This design was run with a modified .lib file in place of the original IHP SG13G2 PDK's. Gate delays, capacitances and power were changed (see the excerpt below), so these are not the results of the original IHP SG13G2. The PDK's .lef, .gds and wire RC files are unchanged.

==> src/rtl/adf_pkg.sv <==
// Shared ADF PLL SPI frame definitions, matching the transmit side's frame layout.
package adf_pkg;

   localparam int unsigned ADF_FRAME_BITS = 32;
   localparam int unsigned ADF_NUM_REGS   = 6;
   localparam int unsigned ADF_ADDR_LSB   = 0;
   localparam int unsigned ADF_ADDR_W     = 3;
   localparam int unsigned ADF_BUS_W      = 16;
   localparam int unsigned ADF_FCNT_W     = 8;

   typedef enum logic [1:0] {
      StIdle,
      StShift,
      StEval
   } mon_state_e;

   function automatic logic [ADF_ADDR_W-1:0] adf_addr(input logic [ADF_FRAME_BITS-1:0] word);
      return word[ADF_ADDR_LSB +: ADF_ADDR_W];
   endfunction

endpackage

==> src/rtl/adf_spi_monitor_if.sv <==
// SPI snoop inputs plus PXI readback and frame status for the ADF SPI monitor.
interface adf_spi_monitor_if;
   import adf_pkg::*;

   logic                      spi_cs;
   logic                      spi_din;
   logic                      spi_sclk;
   logic [ADF_ADDR_W-1:0]     rd_sel;
   logic                      rd_hi;
   logic                      err_clr;
   logic [ADF_BUS_W-1:0]      rdata;
   logic [ADF_FRAME_BITS-1:0] frame_word;
   logic                      frame_valid;
   logic                      frame_err;
   logic [ADF_FCNT_W-1:0]     frame_cnt;

   modport master (
      output spi_cs, spi_din, spi_sclk, rd_sel, rd_hi, err_clr,
      input  rdata, frame_word, frame_valid, frame_err, frame_cnt
   );

   modport slave (
      input  spi_cs, spi_din, spi_sclk, rd_sel, rd_hi, err_clr,
      output rdata, frame_word, frame_valid, frame_err, frame_cnt
   );

endinterface

==> src/rtl/sync_edge.sv <==
// Multi-stage synchronizer with programmable reset value and rise/fall pulses
// taken from the last stage against a one-cycle delayed copy.
module sync_edge #(
   parameter int unsigned STAGES  = 2,
   parameter logic        RST_VAL = 1'b0
) (
   input  logic clk_i,
   input  logic clrn_i,
   input  logic d_i,
   output logic q_o,
   output logic rise_o,
   output logic fall_o
);

   logic [STAGES-1:0] sync_q;
   logic              dly_q;

   always_ff @(posedge clk_i) begin
      if (!clrn_i) begin
         sync_q <= {STAGES{RST_VAL}};
         dly_q  <= RST_VAL;
      end else begin
         sync_q <= {sync_q[STAGES-2:0], d_i};
         dly_q  <= sync_q[STAGES-1];
      end
   end

   assign q_o    = sync_q[STAGES-1];
   assign rise_o = sync_q[STAGES-1] & ~dly_q;
   assign fall_o = ~sync_q[STAGES-1] & dly_q;

endmodule

==> src/rtl/adf_spi_monitor.sv <==
// Passive ADF PLL SPI snooper: rebuilds 32-bit frames, decodes the control bits
// into a shadow register bank and serves it back as 16-bit halves.
module adf_spi_monitor
   import adf_pkg::*;
#(
   parameter int unsigned FRAME_BITS  = ADF_FRAME_BITS,
   parameter int unsigned SYNC_STAGES = 2,
   parameter int unsigned NUM_REGS    = ADF_NUM_REGS,
   parameter int unsigned CNT_W       = 6
) (
   input logic              clk_100M,
   input logic              clrn,
   adf_spi_monitor_if.slave bus_io
);

   localparam int unsigned AddrExtW = ADF_ADDR_W + 1;
   typedef logic [AddrExtW-1:0] addr_ext_t;
   localparam logic [CNT_W-1:0] FrameCnt = CNT_W'(FRAME_BITS);
   localparam addr_ext_t        NumRegs  = addr_ext_t'(NUM_REGS);

   logic cs_q, cs_rise, cs_fall;
   logic sclk_q, sclk_rise, sclk_fall;
   logic din_q, din_rise, din_fall;

   sync_edge #(
      .STAGES (SYNC_STAGES),
      .RST_VAL(1'b1)
   ) u_sync_cs (
      .clk_i (clk_100M),
      .clrn_i(clrn),
      .d_i   (bus_io.spi_cs),
      .q_o   (cs_q),
      .rise_o(cs_rise),
      .fall_o(cs_fall)
   );

   sync_edge #(
      .STAGES (SYNC_STAGES),
      .RST_VAL(1'b0)
   ) u_sync_sclk (
      .clk_i (clk_100M),
      .clrn_i(clrn),
      .d_i   (bus_io.spi_sclk),
      .q_o   (sclk_q),
      .rise_o(sclk_rise),
      .fall_o(sclk_fall)
   );

   sync_edge #(
      .STAGES (SYNC_STAGES),
      .RST_VAL(1'b0)
   ) u_sync_din (
      .clk_i (clk_100M),
      .clrn_i(clrn),
      .d_i   (bus_io.spi_din),
      .q_o   (din_q),
      .rise_o(din_rise),
      .fall_o(din_fall)
   );

   logic unused_edges;
   assign unused_edges = ^{sclk_q, sclk_fall, din_rise, din_fall};

   mon_state_e                state_q, state_d;
   logic                      armed_q, armed_d;
   logic                      pend_q, pend_d;
   logic [SYNC_STAGES:0]      fill_q, fill_d;
   logic [ADF_FRAME_BITS-1:0] shift_q, shift_d;
   logic [CNT_W-1:0]          cnt_q, cnt_d;
   logic [ADF_FRAME_BITS-1:0] word_q, word_d;
   logic                      valid_q, valid_d;
   logic                      err_q, err_d;
   logic [ADF_FCNT_W-1:0]     fcnt_q, fcnt_d;
   logic [ADF_BUS_W-1:0]      rdata_q, rdata_d;
   logic [ADF_FRAME_BITS-1:0] bank_q [NUM_REGS];

   logic                  err_set;
   logic                  bank_we;
   logic [ADF_ADDR_W-1:0] addr;
   logic                  addr_ok;

   assign addr    = adf_addr(shift_q);
   assign addr_ok = {1'b0, addr} < NumRegs;

   // Synchronizer reset values must drain before cs can be trusted, otherwise a
   // reset released mid-frame would arm on the reset value and see a false fall.
   assign fill_d  = {fill_q[SYNC_STAGES-1:0], 1'b1};
   assign armed_d = armed_q | (fill_q[SYNC_STAGES] & cs_q);

   always_comb begin
      state_d = state_q;
      shift_d = shift_q;
      cnt_d   = cnt_q;
      word_d  = word_q;
      valid_d = 1'b0;
      fcnt_d  = fcnt_q;
      pend_d  = 1'b0;
      err_set = 1'b0;
      bank_we = 1'b0;
      unique case (state_q)
         StIdle: begin
            if ((cs_fall || pend_q) && armed_q) begin
               shift_d = '0;
               cnt_d   = '0;
               state_d = StShift;
            end
         end
         StShift: begin
            // cs rise wins over a coincident sclk rise
            if (cs_rise) begin
               state_d = StEval;
            end else if (sclk_rise) begin
               shift_d = {shift_q[ADF_FRAME_BITS-2:0], din_q};
               if (cnt_q != '1) cnt_d = cnt_q + 1'b1;
            end
         end
         StEval: begin
            pend_d  = cs_fall;
            state_d = StIdle;
            if (cnt_q == FrameCnt) begin
               word_d  = shift_q;
               valid_d = 1'b1;
               fcnt_d  = fcnt_q + 1'b1;
               if (addr_ok) bank_we = 1'b1;
               else         err_set = 1'b1;
            end else begin
               err_set = 1'b1;
            end
         end
         default: state_d = StIdle;
      endcase
   end

   always_comb begin
      if (err_set)             err_d = 1'b1;
      else if (bus_io.err_clr) err_d = 1'b0;
      else                     err_d = err_q;
   end

   always_comb begin
      rdata_d = '0;
      for (int unsigned i = 0; i < NUM_REGS; i++) begin
         if ({1'b0, bus_io.rd_sel} == addr_ext_t'(i)) begin
            rdata_d = bus_io.rd_hi ? bank_q[i][ADF_FRAME_BITS-1:ADF_BUS_W]
                                   : bank_q[i][ADF_BUS_W-1:0];
         end
      end
   end

   always_ff @(posedge clk_100M) begin
      if (!clrn) begin
         state_q <= StIdle;
         armed_q <= 1'b0;
         pend_q  <= 1'b0;
         fill_q  <= '0;
         shift_q <= '0;
         cnt_q   <= '0;
         word_q  <= '0;
         valid_q <= 1'b0;
         err_q   <= 1'b0;
         fcnt_q  <= '0;
         rdata_q <= '0;
         for (int unsigned i = 0; i < NUM_REGS; i++) bank_q[i] <= '0;
      end else begin
         state_q <= state_d;
         armed_q <= armed_d;
         pend_q  <= pend_d;
         fill_q  <= fill_d;
         shift_q <= shift_d;
         cnt_q   <= cnt_d;
         word_q  <= word_d;
         valid_q <= valid_d;
         err_q   <= err_d;
         fcnt_q  <= fcnt_d;
         rdata_q <= rdata_d;
         for (int unsigned i = 0; i < NUM_REGS; i++) begin
            if (bank_we && ({1'b0, addr} == addr_ext_t'(i))) bank_q[i] <= shift_q;
         end
      end
   end

   assign bus_io.rdata       = rdata_q;
   assign bus_io.frame_word  = word_q;
   assign bus_io.frame_valid = valid_q;
   assign bus_io.frame_err   = err_q;
   assign bus_io.frame_cnt   = fcnt_q;

endmodule

==> src/flat_wrapper.sv <==
// flat-port wrapper written by rule: the top's interface ports become plain ports
module adf_spi_monitor_flat import adf_pkg::*;
#(
   parameter int unsigned FRAME_BITS  = ADF_FRAME_BITS,
   parameter int unsigned SYNC_STAGES = 2,
   parameter int unsigned NUM_REGS    = ADF_NUM_REGS,
   parameter int unsigned CNT_W       = 6
)
  (clk_100M, clrn, bus_io_spi_cs, bus_io_spi_din, bus_io_spi_sclk, bus_io_rd_sel, bus_io_rd_hi, bus_io_err_clr, bus_io_rdata, bus_io_frame_word, bus_io_frame_valid, bus_io_frame_err, bus_io_frame_cnt);
  adf_spi_monitor_if bus_io_i ();
  input logic clk_100M;
  input logic clrn;
  input wire logic [$bits(bus_io_i.spi_cs)-1:0] bus_io_spi_cs;
  input wire logic [$bits(bus_io_i.spi_din)-1:0] bus_io_spi_din;
  input wire logic [$bits(bus_io_i.spi_sclk)-1:0] bus_io_spi_sclk;
  input wire logic [$bits(bus_io_i.rd_sel)-1:0] bus_io_rd_sel;
  input wire logic [$bits(bus_io_i.rd_hi)-1:0] bus_io_rd_hi;
  input wire logic [$bits(bus_io_i.err_clr)-1:0] bus_io_err_clr;
  output wire logic [$bits(bus_io_i.rdata)-1:0] bus_io_rdata;
  output wire logic [$bits(bus_io_i.frame_word)-1:0] bus_io_frame_word;
  output wire logic [$bits(bus_io_i.frame_valid)-1:0] bus_io_frame_valid;
  output wire logic [$bits(bus_io_i.frame_err)-1:0] bus_io_frame_err;
  output wire logic [$bits(bus_io_i.frame_cnt)-1:0] bus_io_frame_cnt;
  assign bus_io_i.spi_cs = bus_io_spi_cs;
  assign bus_io_i.spi_din = bus_io_spi_din;
  assign bus_io_i.spi_sclk = bus_io_spi_sclk;
  assign bus_io_i.rd_sel = bus_io_rd_sel;
  assign bus_io_i.rd_hi = bus_io_rd_hi;
  assign bus_io_i.err_clr = bus_io_err_clr;
  assign bus_io_rdata = bus_io_i.rdata;
  assign bus_io_frame_word = bus_io_i.frame_word;
  assign bus_io_frame_valid = bus_io_i.frame_valid;
  assign bus_io_frame_err = bus_io_i.frame_err;
  assign bus_io_frame_cnt = bus_io_i.frame_cnt;
  adf_spi_monitor #(.FRAME_BITS(FRAME_BITS), .SYNC_STAGES(SYNC_STAGES), .NUM_REGS(NUM_REGS), .CNT_W(CNT_W)) u_core (.clk_100M(clk_100M), .clrn(clrn), .bus_io(bus_io_i));
endmodule
==> config.mk <==
export PLATFORM = ihp-sg13g2
export DESIGN_NAME = adf_spi_monitor_flat
export DESIGN_NICKNAME = d
export VERILOG_FILES = /design/src/rtl/adf_pkg.sv /design/src/rtl/adf_spi_monitor_if.sv /design/src/rtl/sync_edge.sv /design/src/rtl/adf_spi_monitor.sv /design/src/flat_wrapper.sv
export SDC_FILE = /design/constraint.sdc
export NUM_CORES = 1
export LEC_CHECK = 0
export ABC_AREA = 0
export BUFFER_PORTS_ARGS = -buffer_cell sg13g2_buf_2
export CELL_PAD_IN_SITES_DETAIL_PLACEMENT = 0
export CELL_PAD_IN_SITES_GLOBAL_PLACEMENT = 2
export CORE_ASPECT_RATIO = 1.75
export CORE_MARGIN = 17
export CORE_UTILIZATION = 38
export DETAILED_ROUTE_END_ITERATION = 6
export LIB_FILES = /design/modified/sg13g2_stdcell_typ_1p20V_25C.lib
export PLACE_DENSITY = 0.79
export RECOVER_POWER = 100
export SLEW_MARGIN = 25
export SYNTH_ARGS = -nofsm -noshare
export SYNTH_HDL_FRONTEND = slang
export SYNTH_HIERARCHICAL = 1
export SYNTH_SLANG_ARGS = --single-unit
==> constraint.sdc <==
create_clock -name clk_100M -period 1.9 [get_ports clk_100M]
set_input_delay 0.095 -clock clk_100M [delete_from_list [all_inputs] [get_ports clk_100M]]
set_output_delay 0.095 -clock clk_100M [all_outputs]
set_load 0.02 [all_outputs]
==> ihp-sg13g2_excerpts/config.mk <==
# Some lines of ihp-sg13g2/config.mk
# The design's config.mk overrides what is set with ?=.
export DONT_USE_CELLS += \
sg13g2_lgcp_1 \
sg13g2_sighold \
sg13g2_slgcp_1 \
sg13g2_dfrbp_2
export CORE_MARGIN ?= 17.5
export PLACE_DENSITY ?= 0.65
export MIN_ROUTING_LAYER    ?= Metal2
export MAX_ROUTING_LAYER    ?= Metal5
==> ihp-sg13g2_excerpts/tech.lef <==
# Some lines of ihp-sg13g2/lef/sg13g2_tech.lef
LAYER Metal1
  TYPE ROUTING ;
  DIRECTION HORIZONTAL ;
  PITCH 0.42 ;
  WIDTH 0.16 ;
END Metal1
LAYER Metal2
  TYPE ROUTING ;
  DIRECTION VERTICAL ;
  PITCH 0.48 ;
  WIDTH 0.20 ;
END Metal2
LAYER Metal3
  TYPE ROUTING ;
  DIRECTION HORIZONTAL ;
  PITCH 0.42 ;
  WIDTH 0.20 ;
END Metal3
LAYER Metal4
  TYPE ROUTING ;
  DIRECTION VERTICAL ;
  PITCH 0.48 ;
  WIDTH 0.20 ;
END Metal4
LAYER Metal5
  TYPE ROUTING ;
  DIRECTION HORIZONTAL ;
  PITCH 0.42 ;
  WIDTH 0.20 ;
END Metal5
# Some lines of ihp-sg13g2/lef/sg13g2_stdcell.lef
SITE CoreSite
  CLASS CORE ;
  SIZE 0.48 BY 3.78 ;
END CoreSite
==> ihp-sg13g2_excerpts/setRC.tcl <==
# Some lines of ihp-sg13g2/setRC.tcl
# kohm/um and pF/um, for estimates until the routed wires are extracted.
set_layer_rc -layer Metal2 -resistance 2.53519E-03 -capacitance 1.69121E-04
set_layer_rc -layer Metal3 -resistance 1.54329E-03 -capacitance 1.82832E-04
set_layer_rc -layer Metal4 -resistance 6.31424E-04 -capacitance 1.66454E-04
set_layer_rc -layer Metal5 -resistance 6.84051E-04 -capacitance 8.57431E-05
set_wire_rc -signal -resistance 2.07259E-03 -capacitance 1.73072E-04
set_wire_rc -clock -resistance 2.48603E-03 -capacitance 1.44812E-04
==> ihp-sg13g2_excerpts/modified/cells.lib <==
/* Modified .lib (not the original IHP SG13G2 values) */
/* An excerpt, not the whole library; the values are the modified ones that the flow read. Cells:
   for some kinds of gate, the type with the most instances after synthesis (run 1). It also covers
   part of the worst setup path after synthesis (run 1). Delay tables are given for some arcs of
   that path, cut to the rows and columns near its slews and loads. Further tables are examples,
   with their first few index points only. Other cells, attributes and tables are omitted. */
/* /design/modified/sg13g2_stdcell_typ_1p20V_25C.lib (modified) */
library (sg13g2_stdcell_typ_1p20V_25C) {
  delay_model : table_lookup;
  capacitive_load_unit (1,pf);
  leakage_power_unit : "1pW";
  time_unit : "1ns";
  voltage_unit : "1V";
  input_threshold_pct_fall : 50;
  input_threshold_pct_rise : 50;
  nom_voltage : 1.2;
  output_threshold_pct_fall : 50;
  output_threshold_pct_rise : 50;
  slew_lower_threshold_pct_fall : 20;
  slew_lower_threshold_pct_rise : 20;
  slew_upper_threshold_pct_fall : 80;
  slew_upper_threshold_pct_rise : 80;
  power_lut_template (POWER_7x7ds1) {
    variable_1 : input_transition_time;
    variable_2 : total_output_net_capacitance;
  }
  lu_table_template (TIMING_DELAY_7x7ds1) {
    variable_1 : input_net_transition;
    variable_2 : total_output_net_capacitance;
  }
  power_lut_template (passive_POWER_7x1ds1) {
    variable_1 : input_transition_time;
  }
  cell (sg13g2_a21oi_1) {
    area : 9.072;
    cell_leakage_power : 122.49;
    pin (Y) {
      direction : "output";
      function : "!((A1*A2)+B1)";
      timing () {
        related_pin : "A1";
        timing_sense : negative_unate;
        timing_type : combinational;
        cell_rise (TIMING_DELAY_7x7ds1) {
          index_1 ("0.0186, 0.0966");
          index_2 ("0.001, 0.0234, 0.039");
          values ( \
            "0.0614524, 0.234101, 0.352044", \
            "0.0951686, 0.276622, 0.395121" \
          );
        }
      }
    }
    pin (A1) {
      direction : "input";
      capacitance : 0.00343587;
      rise_capacitance : 0.00340395;
      fall_capacitance : 0.00346779;
    }
    pin (A2) {
      direction : "input";
      capacitance : 0.00347642;
      rise_capacitance : 0.00352923;
      fall_capacitance : 0.0034236;
    }
    pin (B1) {
      direction : "input";
      capacitance : 0.00328125;
      rise_capacitance : 0.00336163;
      fall_capacitance : 0.00320088;
    }
  }
  cell (sg13g2_and2_1) {
    area : 9.072;
    cell_leakage_power : 118.345;
    pin (X) {
      direction : "output";
      function : "(A*B)";
      timing () {
        related_pin : "A";
        timing_sense : positive_unate;
        timing_type : combinational;
        cell_rise (TIMING_DELAY_7x7ds1) {
          index_1 ("0.0186, 0.0966");
          index_2 ("0.001, 0.0234, 0.039");
          values ( \
            "0.106076, 0.216131, 0.286056", \
            "0.15758, 0.269192, 0.338995" \
          );
        }
      }
    }
    pin (A) {
      direction : "input";
      capacitance : 0.00343246;
      rise_capacitance : 0.0034349;
      fall_capacitance : 0.00343;
    }
    pin (B) {
      direction : "input";
      capacitance : 0.00342376;
      rise_capacitance : 0.00349583;
      fall_capacitance : 0.0033517;
    }
  }
  cell (sg13g2_buf_1) {
    area : 7.2576;
    cell_leakage_power : 116.936;
    pin (X) {
      direction : "output";
      function : "A";
    }
    pin (A) {
      direction : "input";
      capacitance : 0.00291977;
      rise_capacitance : 0.00295762;
      fall_capacitance : 0.00288192;
    }
  }
  cell (sg13g2_buf_4) {
    area : 14.5152;
    pin (X) {
      direction : "output";
      function : "A";
      timing () {
        related_pin : "A";
        timing_sense : positive_unate;
        timing_type : combinational;
        cell_rise (TIMING_DELAY_7x7ds1) {
          index_1 ("0.174, 0.3294");
          index_2 ("0.001, 0.0936, 0.156");
          values ( \
            "0.159117, 0.247894, 0.296753", \
            "0.208338, 0.303125, 0.350747" \
          );
        }
      }
    }
    pin (A) {
      direction : "input";
      capacitance : 0.00477577;
      rise_capacitance : 0.00497837;
      fall_capacitance : 0.00457319;
    }
  }
  cell (sg13g2_dfrbpq_1) {
    area : 48.9888;
    cell_leakage_power : 806.615;
    pin (Q) {
      direction : "output";
      function : "IQ";
      timing () {
        related_pin : "CLK";
        timing_sense : non_unate;
        timing_type : rising_edge;
        cell_fall (TIMING_DELAY_7x7ds1) {
          index_1 ("0.0186, 0.0966");
          index_2 ("0.001, 0.0234, 0.039");
          values ( \
            "0.192856, 0.261398, 0.304664", \
            "0.239868, 0.308566, 0.352004" \
          );
        }
      }
    }
    pin (CLK) {
      direction : "input";
      capacitance : 0.00384986;
      rise_capacitance : 0.0041274;
      fall_capacitance : 0.00352605;
      internal_power () {
        rise_power (passive_POWER_7x1ds1) {
          index_1 ("0.0186, 0.0966");
          values ( \
            "0.00651761, 0.00628969" \
          );
        }
      }
    }
    pin (D) {
      direction : "input";
      capacitance : 0.00197327;
      rise_capacitance : 0.00195925;
      fall_capacitance : 0.00198731;
    }
    pin (RESET_B) {
      direction : "input";
      capacitance : 0.00707046;
      rise_capacitance : 0.00708426;
      fall_capacitance : 0.00705895;
    }
    ff (IQ,IQN) {
      clear : "RESET_B'";
      clocked_on : "CLK";
      next_state : "D";
    }
  }
  cell (sg13g2_inv_1) {
    area : 5.4432;
    cell_leakage_power : 80.6441;
    pin (Y) {
      direction : "output";
      function : "!(A)";
      timing () {
        related_pin : "A";
        timing_sense : negative_unate;
        timing_type : combinational;
        cell_rise (TIMING_DELAY_7x7ds1) {
          index_1 ("0.0186, 0.0966");
          index_2 ("0.001, 0.0234, 0.039");
          values ( \
            "0.0368108, 0.151965, 0.229365", \
            "0.0713018, 0.228008, 0.308492" \
          );
        }
      }
    }
    pin (A) {
      direction : "input";
      capacitance : 0.0040431;
      rise_capacitance : 0.00411607;
      fall_capacitance : 0.00397015;
    }
  }
  cell (sg13g2_mux2_1) {
    area : 18.144;
    cell_leakage_power : 298.07;
    pin (X) {
      direction : "output";
      function : "(!S*A0)+(S*A1)";
      timing () {
        related_pin : "A0";
        timing_sense : positive_unate;
        timing_type : combinational;
        cell_rise (TIMING_DELAY_7x7ds1) {
          index_1 ("0.0186, 0.0966, 0.174");
          index_2 ("0.001, 0.0234, 0.039");
          values ( \
            "0.0886492, 0.167891, 0.2177", \
            "0.128499, 0.208114, 0.258031", \
            "0.155616, 0.236233, 0.286311" \
          );
        }
      }
    }
    pin (A0) {
      direction : "input";
      capacitance : 0.00344788;
      rise_capacitance : 0.00350053;
      fall_capacitance : 0.00339522;
    }
    pin (A1) {
      direction : "input";
      capacitance : 0.00357692;
      rise_capacitance : 0.00362936;
      fall_capacitance : 0.00352448;
    }
    pin (S) {
      direction : "input";
      capacitance : 0.00626238;
      rise_capacitance : 0.00631977;
      fall_capacitance : 0.006205;
    }
  }
  cell (sg13g2_nand2_1) {
    area : 7.2576;
    cell_leakage_power : 93.4324;
    pin (Y) {
      direction : "output";
      function : "!(A*B)";
      timing () {
        related_pin : "A";
        timing_sense : negative_unate;
        timing_type : combinational;
        cell_rise (TIMING_DELAY_7x7ds1) {
          index_1 ("0.0186, 0.0966, 0.174");
          index_2 ("0.001, 0.0234, 0.039");
          values ( \
            "0.0254442, 0.0972835, 0.145708", \
            "0.0489503, 0.145055, 0.195206", \
            "0.0606808, 0.182905, 0.239046" \
          );
        }
      }
      internal_power () {
        related_pin : "B";
        rise_power (POWER_7x7ds1) {
          index_1 ("0.0186, 0.0966");
          index_2 ("0.001, 0.0234");
          values ( \
            "0.00180306, 0.00193944", \
            "0.00166205, 0.00181361" \
          );
        }
      }
    }
    pin (A) {
      direction : "input";
      capacitance : 0.00285707;
      rise_capacitance : 0.00289836;
      fall_capacitance : 0.00281578;
    }
    pin (B) {
      direction : "input";
      capacitance : 0.00294834;
      rise_capacitance : 0.00306507;
      fall_capacitance : 0.0028316;
    }
  }
  cell (sg13g2_nor2_1) {
    area : 7.2576;
    cell_leakage_power : 73.8019;
    pin (Y) {
      direction : "output";
      function : "!(A+B)";
    }
    pin (A) {
      direction : "input";
      capacitance : 0.00307109;
      rise_capacitance : 0.0030423;
      fall_capacitance : 0.00309987;
    }
    pin (B) {
      direction : "input";
      capacitance : 0.00294825;
      rise_capacitance : 0.0030227;
      fall_capacitance : 0.00287379;
    }
  }
  cell (sg13g2_nor4_2) {
    area : 21.7728;
    pin (Y) {
      direction : "output";
      function : "!(A+B+C+D)";
      timing () {
        related_pin : "C";
        timing_sense : negative_unate;
        timing_type : combinational;
        cell_rise (TIMING_DELAY_7x7ds1) {
          index_1 ("0.0186, 0.0966, 0.174");
          index_2 ("0.001, 0.0468, 0.078");
          values ( \
            "0.170171, 0.681701, 1.02476", \
            "0.214207, 0.73029, 1.07439", \
            "0.243809, 0.775466, 1.12001" \
          );
        }
      }
    }
    pin (A) {
      direction : "input";
      capacitance : 0.00581647;
      rise_capacitance : 0.00574927;
      fall_capacitance : 0.00588365;
    }
    pin (B) {
      direction : "input";
      capacitance : 0.00577433;
      rise_capacitance : 0.00575681;
      fall_capacitance : 0.00579185;
    }
    pin (C) {
      direction : "input";
      capacitance : 0.00572878;
      rise_capacitance : 0.00575715;
      fall_capacitance : 0.00570041;
    }
    pin (D) {
      direction : "input";
      capacitance : 0.00558931;
      rise_capacitance : 0.00577587;
      fall_capacitance : 0.00540275;
    }
  }
  cell (sg13g2_o21ai_1) {
    area : 9.072;
    cell_leakage_power : 148.169;
    pin (Y) {
      direction : "output";
      function : "!((A1+A2)*B1)";
      timing () {
        related_pin : "A1";
        timing_sense : negative_unate;
        timing_type : combinational;
        cell_fall (TIMING_DELAY_7x7ds1) {
          index_1 ("0.0186, 0.0966");
          index_2 ("0.001, 0.0234");
          values ( \
            "0.0579284, 0.17673", \
            "0.0915153, 0.220694" \
          );
        }
      }
      internal_power () {
        related_pin : "B1";
        rise_power (POWER_7x7ds1) {
          index_1 ("0.0186, 0.0966, 0.174");
          index_2 ("0.001, 0.0234");
          values ( \
            "0.0009839, 0.00128227", \
            "0.000894797, 0.00114514", \
            "0.000980941, 0.0010611" \
          );
        }
      }
    }
    pin (A1) {
      direction : "input";
      capacitance : 0.00458531;
      rise_capacitance : 0.00471128;
      fall_capacitance : 0.00445933;
    }
    pin (A2) {
      direction : "input";
      capacitance : 0.00454322;
      rise_capacitance : 0.00479745;
      fall_capacitance : 0.00428898;
    }
    pin (B1) {
      direction : "input";
      capacitance : 0.0043651;
      rise_capacitance : 0.00448748;
      fall_capacitance : 0.00424271;
    }
  }
  cell (sg13g2_or3_1) {
    area : 12.7008;
    cell_leakage_power : 175.569;
    pin (X) {
      direction : "output";
      function : "(A+B+C)";
    }
    pin (A) {
      direction : "input";
      capacitance : 0.00324279;
      rise_capacitance : 0.00325601;
      fall_capacitance : 0.00322958;
    }
    pin (B) {
      direction : "input";
      capacitance : 0.00315954;
      rise_capacitance : 0.00320547;
      fall_capacitance : 0.0031136;
    }
    pin (C) {
      direction : "input";
      capacitance : 0.00300385;
      rise_capacitance : 0.00312424;
      fall_capacitance : 0.00288347;
    }
  }
  cell (sg13g2_or4_1) {
    area : 14.5152;
    pin (X) {
      direction : "output";
      function : "(A+B+C+D)";
      timing () {
        related_pin : "A";
        timing_sense : positive_unate;
        timing_type : combinational;
        cell_fall (TIMING_DELAY_7x7ds1) {
          index_1 ("0.0186, 0.0966");
          index_2 ("0.001, 0.0234");
          values ( \
            "0.232906, 0.341615", \
            "0.265638, 0.37432" \
          );
        }
      }
    }
    pin (A) {
      direction : "input";
      capacitance : 0.00323481;
      rise_capacitance : 0.00325127;
      fall_capacitance : 0.00321835;
    }
    pin (B) {
      direction : "input";
      capacitance : 0.00312144;
      rise_capacitance : 0.00316531;
      fall_capacitance : 0.00307757;
    }
    pin (C) {
      direction : "input";
      capacitance : 0.00308049;
      rise_capacitance : 0.00314421;
      fall_capacitance : 0.00301677;
    }
    pin (D) {
      direction : "input";
      capacitance : 0.00297786;
      rise_capacitance : 0.00310821;
      fall_capacitance : 0.00284751;
    }
  }
  cell (sg13g2_tiehi) {
    area : 7.2576;
    cell_leakage_power : 58.0661;
    pin (L_HI) {
      direction : "output";
      function : "1";
    }
  }
  cell (sg13g2_xor2_1) {
    area : 14.5152;
    cell_leakage_power : 223.629;
    pin (X) {
      direction : "output";
      function : "(A^B)";
      timing () {
        related_pin : "A";
        timing_sense : non_unate;
        timing_type : combinational;
        cell_rise (TIMING_DELAY_7x7ds1) {
          index_1 ("0.0186, 0.0966");
          index_2 ("0.001, 0.0234");
          values ( \
            "0.085153, 0.276467", \
            "0.126642, 0.324462" \
          );
        }
      }
    }
    pin (A) {
      direction : "input";
      capacitance : 0.00568782;
      rise_capacitance : 0.00575551;
      fall_capacitance : 0.00562011;
    }
    pin (B) {
      direction : "input";
      capacitance : 0.00508425;
      rise_capacitance : 0.0051646;
      fall_capacitance : 0.00500391;
    }
  }
}
# results with the modified .lib
# The excerpt's cells in the synthesized netlist (run 1)
# cell_type n total_area_um2
set synth_cells_by_type {}
lappend synth_cells_by_type {nand2_1 442 3207.9}
lappend synth_cells_by_type {dfrbpq_1 304 14892.6}
lappend synth_cells_by_type {o21ai_1 202 1832.5}
lappend synth_cells_by_type {a21oi_1 102 925.3}
lappend synth_cells_by_type {buf_1 95 689.5}
lappend synth_cells_by_type {mux2_1 48 870.9}
lappend synth_cells_by_type {inv_1 40 217.7}
lappend synth_cells_by_type {and2_1 36 326.6}
lappend synth_cells_by_type {nor2_1 25 181.4}
lappend synth_cells_by_type {buf_4 9 130.6}
lappend synth_cells_by_type {nor4_2 5 108.9}
lappend synth_cells_by_type {xor2_1 5 72.6}
lappend synth_cells_by_type {or3_1 4 50.8}
lappend synth_cells_by_type {tiehi 4 29.0}
lappend synth_cells_by_type {or4_1 1 14.5}
lappend synth_cells_by_type {{types not in the excerpt (19)} 244 2778.8}
lappend synth_cells_by_type {total 1566 26329.7}

# Slew, load and delay along the worst setup path after synthesis (run 1)
# No wires, ideal clock.
dict set report synth_launch {
  path_kind {register to register}
  launch_clk_at_ns 0.0000
}
# cell_type arc edges input_slew_ns output_load_pF arc_delay_ns out_arrival_ns
set synth_arcs {}
lappend synth_arcs {dfrbpq_1 {CLK to Q} {rise to fall} 0.0000 0.0155 0.2260 0.2260}
lappend synth_arcs {or4_1 {A to X} {fall to fall} 0.0701 0.0046 0.2719 0.4979}
lappend synth_arcs {buf_4 {A to X} {fall to fall} 0.0590 0.0235 0.1092 0.6071}
lappend synth_arcs {or3_1 {B to X} {fall to fall} 0.0380 0.0046 0.1839 0.7909}
lappend synth_arcs {buf_4 {A to X} {fall to fall} 0.0501 0.0345 0.1130 0.9040}
lappend synth_arcs {nor4_2 {C to Y} {fall to rise} 0.0465 0.0050 0.2305 1.1345}
lappend synth_arcs {buf_4 {A to X} {rise to rise} 0.2054 0.0620 0.2283 1.3628}
lappend synth_arcs {buf_8 {A to X} {rise to rise} 0.0920 0.0500 0.1242 1.4870}
lappend synth_arcs {buf_16 {A to X} {rise to rise} 0.0458 0.0472 0.0877 1.5747}
lappend synth_arcs {o21ai_1 {A1 to Y} {rise to fall} 0.0301 0.0020 0.0682 1.6428}
dict set report synth_path_end {
  arrival_ns 1.6428
  t_required_ns 1.7429
  path_slack_ns 0.1001
}

# results with the modified .lib
==> flow_summary.rst, run 1 <==
.. list-table::
   :header-rows: 1

   * - Metric
     - Value
   * - FF-to-FF Start
     - u_core/cnt_q[4]
   * - PD cells
     - 296 nW/um^2
   * - Remaining DRCs
     - 0
   * - Proportion of layout cells with a drive suffix above 1
     - 14.1%
   * - Final worst-path cycle share
     - around 100%
   * - Routed Antenna Nets
     - 0
   * - Clock Tree Root
     - buf_16
   * - Total Neg Setup Slack
     - 0 ns
   * - Commonest cells after routing, fill and taps aside
     - nand2_1 (353), dfrbpq_1 (303), tiehi (303), buf_1 (236), o21ai_1 (202)
   * - Final hold violations
     - 0
   * - WS Path Type
     - flip-flop to flip-flop
   * - Post-route non-filler standard cell count
     - about 2,100
   * - CTS buffer count
     - 47
   * - Number of primary I/O pins
     - about 70
   * - N_taps
     - 0
   * - Mean routed wirelength per cell
     - ~27 um
   * - Die height
     - 382 um
   * - Pin count of the biggest net entering global routing
     - 9
   * - Length of the first detailed-routing pass in iterations
     - 4
   * - Total Routing Usage GR
     - 8.56%
   * - Layout Skew
     - between 0.006 and 0.007 ns
   * - Initial DRC count
     - 669
   * - Post-route minimum period
     - approximately 1.9 ns
   * - Crit. Startpoint
     - u_core/cnt_q[4]
   * - Static leakage
     - between 2000 and 2500 nW
   * - Clock network latency to the later pin of the worst-skew pair
     - between 0.3 and 0.4 ns
   * - Maximum VDD drop
     - 20.1 mV
   * - Number of max-slew violations in the final report
     - 0
   * - Total wirelength of the detailed-routed design
     - 57,600 um
   * - Chip Width
     - roughly 230 um
   * - Required time reported for the critical path endpoint
     - between 2 and 2.5 ns
   * - Ratio of routed vias to standard cells
     - between 5 and 6
   * - Worst-Margin Slew
     - 0.399 ns
   * - Vias
     - 11,700
   * - Count of endpoints failing setup in the final report
     - 0
   * - Sort of element at the start of the critical path
     - flip-flop
   * - Clk sink count
     - around 300
   * - Achievable clock frequency
     - around 530 MHz
   * - Count of port buffers added during placement
     - between 60 and 70
   * - Fin worst setup slack
     - roughly 0.00013 ns
   * - Maximum buffer depth of the clock tree
     - 3
   * - Placement row count
     - 91
   * - Dpl cells
     - 2,045
   * - Worst EP arrival
     - a little over 2 ns
   * - Area grow syn2layout
     - 28.7%
   * - Crit path capture type
     - flip-flop
   * - Number of nets in the layout
     - about 2,100
   * - Worst rel slew slack
     - a little over four fifths
   * - Worst-case setup slack after placement
     - -0.119 ns
   * - CTS tree
     - done
   * - DPL Wire Length
     - 44,400 um
   * - Run status
     - finished clean
   * - RePlAce Congestion
     - 0.482
   * - Initial core utilization
     - 38.5%
   * - RSZ-0062 raised after global routing
     - true
   * - Crit Path Max Fanout
     - 7
   * - Floorplan core area
     - between 60,000 and 70,000 um^2
   * - Post-route standard cell area excluding fillers
     - 33,800 um^2
   * - Most frequent standard cell in the layout excluding fill and tap cells
     - nand2_1
   * - Number of warnings issued by yosys
     - 7
   * - Synthesized area per cell
     - ~17 um^2
   * - Hold path startpoint
     - bus_io_err_clr
   * - Max-Cap Viols
     - 0
   * - Via count of the first global-routing pass
     - around 12,000
   * - Placed Area
     - approximately 30,000 um^2
   * - Antenna diode count
     - 0
   * - Clock-pin slew reported for the worst setup and hold paths after clock tree synthesis
     - about 0.030 ns
   * - Wire length of the first global-routing pass
     - around 86,000 um
   * - HP Class
     - input pin to flip-flop
   * - Area of the mapped netlist
     - 26,200 um^2
   * - Total grt overflow
     - 0
   * - Antenna violations before repair
     - 0
   * - Max-fanout violation count
     - 0
   * - CTS H-tree depth
     - 3
   * - Die Area
     - about 89,000 um^2
   * - Instance count of the mapped netlist
     - about 1,600
## worst paths after layout
kind                                              endpoint  slack [ns]  cells after the start
worst max register to register        u_core/bank_q[2][12]      0.0001                      8
worst min register to register  u_core/u_sync_cs/sync_q[1]        0.35                      1
worst max-delay path                  u_core/bank_q[2][12]      0.0001                      8
worst min-delay path               u_core/bus_io.frame_err        0.13                      4
## repair_timing
| item | in CTS | in global routing |
|---|---|---|
| setup buffers | 5 | 22 |
| endpoints found under the setup margin | 110 | 216 |
| hold endpoints to repair | 3 | 0 |
| hold buffers | 3 | 0 |
| pin swaps | 3 | 32 |
| gates resized for setup | 15 | 199 |
## per-stage QoR
step	hold WS [ns]	util (%)	power (mW)
2_1_floorplan	0.135	-	5.39
3_3_place_gp	0.289	44.2	5.52
4_1_cts	0.0858	47.7	10.1
3_5_place_dp	0.293	44.2	5.52
6_report	0.130	49.5	10.0
5_1_grt	0.107	49.5	10.4
## cell type report
type	instances	area [um^2]
multi-input cells	1061	10000
fillers	3987	34400
tie cells	303	2200
inverters	41	223
repair buffers	366	4250
clock inverters	1	5.44
flip-flops and latches	303	14800
clock buffers	49	2220
## worst max-delay path, stage by stage (launching register included)
cell and delay (ns):
dfrbpq_1 0.22, or4_1 0.32, buf_2 0.13, nor3_2 0.22
and3_2 0.37, buf_8 0.18, buf_2 0.12, nand2_1 0.07
o21ai_1 0.08
## state kept, by name, summed over array words and instances (netlist names), 3 cells and up
name and count:
u_core/shift_q 32, u_core/bus_io.frame_word 32, u_core/fill_q 3, u_core/cnt_q 6, u_core/bus_io.frame_cnt 8, u_core/bank_q 192
u_core/bus_io.rdata 16
## power by group
part           total, mW  internal [mW]  switching (mW)
registers           5.10           5.10         0.00469
logic              0.378         0.0754           0.303
clock network       4.52           2.10            2.42
total               10.0           7.28            2.72
## per-layer routing
layer   vias up  track usage, %  routed length (um)
Metal1     6275               -                   -
Metal2     5217            23.4               33600
Metal3      181            11.8               22200
Metal4        2           0.398                1850
Metal5        -               0                  12
Note: power is estimated with default switching activity, not from simulation.
==> run 2: changes to the inputs <==
--- a/config.mk
+++ b/config.mk
@@ -11,10 +11,10 @@
 export CELL_PAD_IN_SITES_GLOBAL_PLACEMENT = 2
 export CORE_ASPECT_RATIO = 1.75
 export CORE_MARGIN = 17
-export CORE_UTILIZATION = 38
+export CORE_UTILIZATION = 45
 export DETAILED_ROUTE_END_ITERATION = 6
 export LIB_FILES = /design/modified/sg13g2_stdcell_typ_1p20V_25C.lib
-export PLACE_DENSITY = 0.79
+export PLACE_DENSITY = 0.88
 export RECOVER_POWER = 100
 export SLEW_MARGIN = 25
 export SYNTH_ARGS = -nofsm -noshare
==> constraint.sdc (replaced) <==
create_clock -name clk_100M -period 2.34 [get_ports clk_100M]
set_input_delay 0.117 -clock clk_100M [delete_from_list [all_inputs] [get_ports clk_100M]]
set_output_delay 0.117 -clock clk_100M [all_outputs]
set_load 0.02 [all_outputs]
# results with the modified .lib
==> run 2 against run 1 <==
Clock skew is essentially flat; worst hold slack gained 0.032 ns; first-iteration DRC count shrank 1.8%; global-route usage grew 0.91 points; sequential power shrank 19%; die area shrank 14%; sequential cell count is the same; clock-buffer cell count is the same; power shrank 20%; cell count shrank 3.1%; fmax shrank 15%; via count shrank 0.50%; critical endpoint is now u_core/bank_q[5][31].
==> flow_summary.rst, run 2 (synthesis results as in run 1) <==
.. list-table::
   :header-rows: 1

   * - Metric
     - Value
   * - Run status
     - finished clean
   * - Die height
     - about 350 um
   * - Total grt overflow
     - 0
   * - Clock-pin slew reported for the worst setup and hold paths after clock tree synthesis
     - about 0.030 ns
   * - Antenna diode count
     - 0
   * - Worst R2R End
     - u_core/bank_q[5][31]
   * - Layout Skew
     - between 0.005 and 0.006 ns
   * - Pin count of the biggest net entering global routing
     - 9
   * - Worst EP arrival
     - between 2 and 2.5 ns
   * - Mean routed wirelength per cell
     - approximately 27 um
   * - N_taps
     - 0
   * - Initial DRC count
     - ~660
   * - Ratio of routed vias to standard cells
     - 5.64
   * - Max-fanout violation count
     - 0
   * - Total Routing Usage GR
     - under 10%
   * - Hold path startpoint
     - bus_io_err_clr
   * - Final core utilization
     - 55.2%
   * - RSZ-0062 raised after global routing
     - false
   * - Number of flip-flops under the largest register name
     - roughly 190
   * - Count of endpoints failing setup in the final report
     - 0
   * - Number of filler instances in the final layout
     - around 3,200
   * - Total wirelength of the detailed-routed design
     - ~55,000 um
   * - Maximum buffer depth of the clock tree
     - 3
   * - PD cells
     - approximately 260 nW/um^2
   * - Commonest cells after routing, fill and taps aside
     - nand2_1 (442), dfrbpq_1 (303), tiehi (303), buf_1 (256), o21ai_1 (202)
   * - Via count of the first global-routing pass
     - between 10,000 and 15,000
   * - CTS H-tree depth
     - 3
   * - DPL Wire Length
     - 43,000 um
   * - Post-route non-filler standard cell count
     - a little over 2,000
   * - Final hold violations
     - 0
   * - Worst rel slew slack
     - between 70 and 80%
   * - Worst hold path endpoint
     - u_core/bus_io.frame_err
   * - RePlAce Congestion
     - ~0.48
   * - Worst R2R Setup Slack
     - 0.11 ns
   * - Maximum VDD drop
     - around 5.5 mV
   * - Die Area
     - 76,500 um^2
   * - Crit path capture type
     - flip-flop
   * - Crit Path Max Fanout
     - 8
   * - Largest incremental delay on the critical path
     - 0.46 ns
   * - Placement row count
     - 83
   * - Largest reg by FF count
     - u_core/bank_q
   * - Max-Cap Viols
     - 0
   * - Area grow syn2layout
     - 20.0%
   * - Floorplan core area
     - 57,100 um^2
   * - Number of max-slew violations in the final report
     - 0
   * - Proportion of layout cells with a drive suffix above 1
     - under 10%
   * - Depth of the worst hold-timing path
     - 4
   * - WS Path Type
     - flip-flop to flip-flop
   * - FF-to-FF Start
     - u_core/cnt_q[1]
   * - Routed Antenna Nets
     - 0
   * - Clock network latency to the later pin of the worst-skew pair
     - ~0.34 ns
   * - Number of primary I/O pins
     - between 60 and 70
   * - Most frequent standard cell in the layout excluding fill and tap cells
     - nand2_1
   * - CP Cell Sequence
     - or4_1 -> nor4_2 -> and4_2 -> buf_2 -> buf_1 -> nand2_1 -> o21ai_1
   * - HP Class
     - input pin to flip-flop
   * - Worst-Margin Slew
     - between 0.5 and 0.6 ns
   * - Delay-heaviest family, CP
     - simple AND/OR/NAND/NOR gates
   * - Post-route minimum period
     - approximately 2.2 ns
   * - Number of nets in the layout
     - a little over 2,000
   * - Static leakage
     - roughly 1800 nW
   * - Sort of element at the start of the critical path
     - flip-flop
   * - Worst R2R Path Depth
     - 7
   * - Required time reported for the critical path endpoint
     - about 2.5 ns
   * - Length of the first detailed-routing pass in iterations
     - 4
   * - Initial core utilization
     - between 40% and 50%
   * - Chip Width
     - about 220 um
   * - Final worst-path cycle share
     - between 90% and 100%
   * - Remaining DRCs
     - 0
   * - Dpl cells
     - 2,005
   * - Clk sink count
     - around 300
   * - CTS tree
     - done
   * - Total Neg Setup Slack
     - 0 ns
   * - WP buf/inv
     - 2
   * - CTS buffer count
     - 47
   * - Vias
     - approximately 12,000
   * - Achievable clock frequency
     - around 450 MHz
   * - Wire length of the first global-routing pass
     - around 84,000 um
   * - CP Depth
     - 7
   * - Clock Tree Root
     - buf_16
   * - Overall Power
     - approximately 8 mW
   * - Count of port buffers added during placement
     - 67
   * - Antenna violations before repair
     - 0
   * - Cell at the slowest stage of the critical path
     - and4_2
-- run 2: cell types whose count changed in the layout (fill, tap and decap cells not counted), moves of 5 or more --
cell / previous run / this run
nor3_2: 7 / 2
nor2_2: 6 / 1
nor3_1: 9 / 14
buf_1: 236 / 256
buf_8: 42 / 8
a21oi_2: 6 / 0
buf_16: 66 / 49
buf_2: 48 / 31
nand2_2: 89 / 0
nor2_1: 21 / 26
a21oi_1: 96 / 102
buf_4: 20 / 3
nand2_1: 353 / 442
-- run 2: area by class of cell --
class	count	area [um^2]	area share [%]
Tie cell	303	2200	6.98
Timing Repair Buffer	301	2420	7.69
Inverter	41	223	0.709
Clock inverter	1	5.44	0.0173
Clock buffer	49	2220	7.06
Multi-Input combinational cell	1061	9570	30.4
Sequential cell	303	14800	47.1
-- run 2: metrics by stage --
stage               area, um^2  hold slack [ns]  worst slack (ns)
global route             31500            0.131           0.00481
global placement         29400            0.315             0.163
CTS                      31700            0.110            0.0706
floorplan                28400            0.157             0.540
finish                   31500            0.162             0.114
detailed placement       29400            0.314            0.0925
-- run 2: what timing repair did --
action	4_1_cts	5_1_grt
endpoints found under the hold margin	3	0
setup buffers	0	1
hold buffers	3	0
gates resized for setup	0	4
endpoints found under the setup margin	0	23
-- run 2: tightest hold or removal path, cell delays in order --
cell	delay (ns)
buf_2	0.06
nand2b_1	0.08
o21ai_1	0.06
and2_1	0.13
-- run 2: how the worst max path moves through the flow --
stage,start,endpoint,slack [ns]
CTS,u_core/cnt_q[1],u_core/bank_q[5][27],0.07
global placement,u_core/cnt_q[1],u_core/bank_q[5][28],0.16
floorplan,u_core/cnt_q[1],u_core/bank_q[4][21],0.54
global route,u_core/u_sync_cs/sync_q[1],u_core/shift_q[29],0.005
detailed placement,u_core/cnt_q[1],u_core/bank_q[5][28],0.09
finish,u_core/cnt_q[1],u_core/bank_q[5][31],0.11
-- run 2: routing by layer --
| metal | track usage (%) | vias to the layer above | routed length [um] |
|---|---|---|---|
| Metal5 | 0 | - | 3 |
| Metal4 | 0.159 | 2 | 2240 |
| Metal3 | 13.0 | 307 | 21100 |
| Metal2 | 26.2 | 5182 | 31400 |
| Metal1 | - | 6126 | - |
-- run 2: power breakdown --
part           internal (mW)  switching, mW  total (mW)
sequential              4.14        0.00376        4.14
clock                   1.71           1.91        3.62
combinational         0.0514          0.235       0.287
==> run 3: changes to the inputs <==
--- a/config.mk
+++ b/config.mk
@@ -13,6 +13,7 @@
 export CORE_MARGIN = 17
 export CORE_UTILIZATION = 45
 export DETAILED_ROUTE_END_ITERATION = 6
+export HOLD_SLACK_MARGIN = 0.02
 export LIB_FILES = /design/modified/sg13g2_stdcell_typ_1p20V_25C.lib
 export PLACE_DENSITY = 0.88
 export RECOVER_POWER = 100
==> constraint.sdc (replaced) <==
create_clock -name clk_100M -period 2.75 [get_ports clk_100M]
set_input_delay 0.1375 -clock clk_100M [delete_from_list [all_inputs] [get_ports clk_100M]]
set_output_delay 0.1375 -clock clk_100M [all_outputs]
set_load 0.02 [all_outputs]
# results with the modified .lib
==> run 3 against run 2 <==
Cell area decreased by 0.90%; register-to-register slack improved by 0.26 ns; die area did not move; sequential power decreased by 15%; critical path depth did not move; utilization decreased by 0.50 points; global-route usage down 0.19 points; power decreased by 15%; sequential share of layout area rose by 0.43 points; first-iteration DRC count is 4.9% higher; highest routed layer unchanged.
==> flow_summary.rst, run 3 (synthesis results as in run 1) <==
.. list-table::
   :header-rows: 1

   * - Metric
     - Value
   * - Crit path capture type
     - flip-flop
   * - Achievable clock frequency
     - about 420 MHz
   * - Count of endpoints failing setup in the final report
     - 0
   * - Number of nets in the layout
     - ~2,000
   * - Number of filler instances in the final layout
     - 3,271
   * - Worst-case setup slack after placement
     - roughly 0.47 ns
   * - Clock Tree Root
     - buf_16
   * - Vias
     - roughly 12,000
   * - Worst-Margin Slew
     - 1.00 ns
   * - Proportion of layout cells with a drive suffix above 1
     - roughly 3.4%
   * - WS Path Type
     - flip-flop to flip-flop
   * - Run status
     - finished clean
   * - Number of max-slew violations in the final report
     - 0
   * - PD cells
     - ~220 nW/um^2
   * - Depth of the worst hold-timing path
     - 4
   * - CTS buffer count
     - 47
   * - Final hold violations
     - 0
   * - Routed length on Metal2
     - between 30,000 and 40,000 um
   * - Worst R2R Path Depth
     - 7
   * - Placement row count
     - 83
   * - Max-fanout violation count
     - 0
   * - Worst EP arrival
     - roughly 2.6 ns
   * - CTS tree
     - done
   * - Commonest cells after routing, fill and taps aside
     - nand2_1 (442), dfrbpq_1 (303), tiehi (303), buf_1 (272), o21ai_1 (202)
   * - CTS H-tree depth
     - 3
   * - Hold path startpoint
     - bus_io_err_clr
   * - Post-CTS setup buffer count
     - 0
   * - FF-to-FF Start
     - u_core/cnt_q[1]
   * - Fin worst setup slack
     - ~0.37 ns
   * - Floorplan core area
     - 57,100 um^2
   * - Maximum VDD drop
     - about 4.7 mV
   * - Length of the first detailed-routing pass in iterations
     - 5
   * - Count of port buffers added during placement
     - 67
   * - Metal3 routed WL
     - just over 20,000 um
   * - Via count of the first global-routing pass
     - ~12,000
   * - Number of primary I/O pins
     - 68
   * - Remaining DRCs
     - 0
   * - Routed Antenna Nets
     - 0
   * - Worst hold path endpoint
     - u_core/bus_io.frame_err
   * - Crit Path Max Fanout
     - 7
   * - Total grt overflow
     - 0
   * - Chip Width
     - around 220 um
   * - Pin count of the biggest net entering global routing
     - 9
   * - Clock network latency to the later pin of the worst-skew pair
     - around 0.34 ns
   * - DPL Wire Length
     - ~42,000 um
   * - Worst R2R End
     - u_core/bank_q[0][16]
   * - Routed wire length on Metal4
     - ~2200 um
   * - Most frequent standard cell in the layout excluding fill and tap cells
     - nand2_1
   * - Ratio of routed vias to standard cells
     - roughly 5.7
   * - Maximum buffer depth of the clock tree
     - 3
   * - Antenna diode count
     - 0
   * - Worst rel slew slack
     - 60.0%
   * - Number of flip-flops under the largest register name
     - ~190
   * - Total wirelength of the detailed-routed design
     - approximately 54,000 um
   * - Post-route minimum period
     - 2.38 ns
   * - Initial core utilization
     - 46.0%
   * - Clk sink count
     - around 300
   * - N_taps
     - 0
   * - Area grow syn2layout
     - 18.9%
   * - Initial DRC count
     - around 690
   * - Total Neg Setup Slack
     - 0 ns
   * - Worst R2R Setup Slack
     - approximately 0.37 ns
   * - Required time reported for the critical path endpoint
     - slightly below 3 ns
   * - Antenna violations before repair
     - 0
   * - Post-Route Hold Slack
     - between 0.15 and 0.2 ns
   * - Clock-pin slew reported for the worst setup and hold paths after clock tree synthesis
     - roughly 0.03 ns
   * - Wire length of the first global-routing pass
     - 82,100 um
   * - Final worst-path cycle share
     - 86.5%
   * - HP Class
     - input pin to flip-flop
   * - RePlAce Congestion
     - between 0.4 and 0.5
   * - Sort of element at the start of the critical path
     - flip-flop
   * - Max-Cap Viols
     - 0
   * - Die Area
     - approximately 77,000 um^2
   * - RSZ-0062 raised after global routing
     - false
   * - Mean routed wirelength per cell
     - 26.2 um
   * - Static leakage
     - around 1800 nW
   * - Die height
     - roughly 350 um
   * - Layout Skew
     - roughly 0.0063 ns
   * - Largest reg by FF count
     - u_core/bank_q
   * - Total Routing Usage GR
     - under 10%
## run 3: changes by cell type in the layout (fill, tap and decap cells not counted), moves of 2 or more
cell and delta:
buf_8 -8, buf_1 +16, nor3_2 -2, buf_2 -20, nor3_1 +2
## run 3: stage by stage
stage,cells,util (%),area [um^2],power (mW)
after detailed placement,1994,51.1,29100,3.80
after CTS,2047,55.0,31400,6.88
after global routing,2047,54.7,31200,7.08
after floorplan,1860,-,28400,3.72
final,2047,54.7,31200,6.85
after global placement,1994,51.1,29100,3.80
## run 3: cell type report
cell class	instances	area [um^2]	area share, %
Clock buffer	49	2220	7.12
Clock inverter	1	5.44	0.0174
Inverter	41	223	0.715
Multi-Input combinational cell	1061	9540	30.6
Sequential cell	303	14800	47.6
Tie cell	303	2200	7.05
Timing Repair Buffer	289	2170	6.94
## run 3: how the worst max path moves through the flow
| stage | from | to | slack (ns) | cells past startpoint |
|---|---|---|---|---|
| 5_1_grt | u_core/cnt_q[1] | u_core/bank_q[5][6] | 0.18 | 7 |
| 3_5_place_dp | u_core/cnt_q[1] | u_core/bank_q[2][8] | 0.47 | 7 |
| 3_3_place_gp | bus_io_rd_sel[0] | u_core/bus_io.rdata[3] | 0.45 | 8 |
| 6_report | u_core/cnt_q[1] | u_core/bank_q[0][16] | 0.37 | 7 |
| 4_1_cts | u_core/cnt_q[1] | u_core/bank_q[2][8] | 0.47 | 7 |
| 2_1_floorplan | u_core/cnt_q[1] | u_core/bank_q[4][21] | 0.95 | 9 |
## run 3: report_power, final
group          switching [mW]  internal [mW]
Clock                    1.63           1.45
Combinational           0.197         0.0425
Sequential            0.00359           3.52
## run 3: metal layers
layer | global-route usage [%] | share of wire [%] | vias to the layer above
Metal5 | 0 | 0.037 | -
Metal4 | 0.0511 | 4.1 | 5
Metal3 | 12.5 | 39 | 272
Metal2 | 26.1 | 57 | 5238
Metal1 | - | - | 6121
## run 3: worst max-delay path: stages, from the launching register on
cell and delay (ns):
dfrbpq_1 0.26, or4_1 0.35, nor4_1 0.42, nand2_1 0.52, buf_1 0.32, buf_1 0.18
nand3_1 0.08, o21ai_1 0.07
## run 3: what timing repair did
item / in CTS / in global routing
hold endpoints to repair: 3 / 0
hold buffers: 3 / 0
resized for setup: 0 / 0
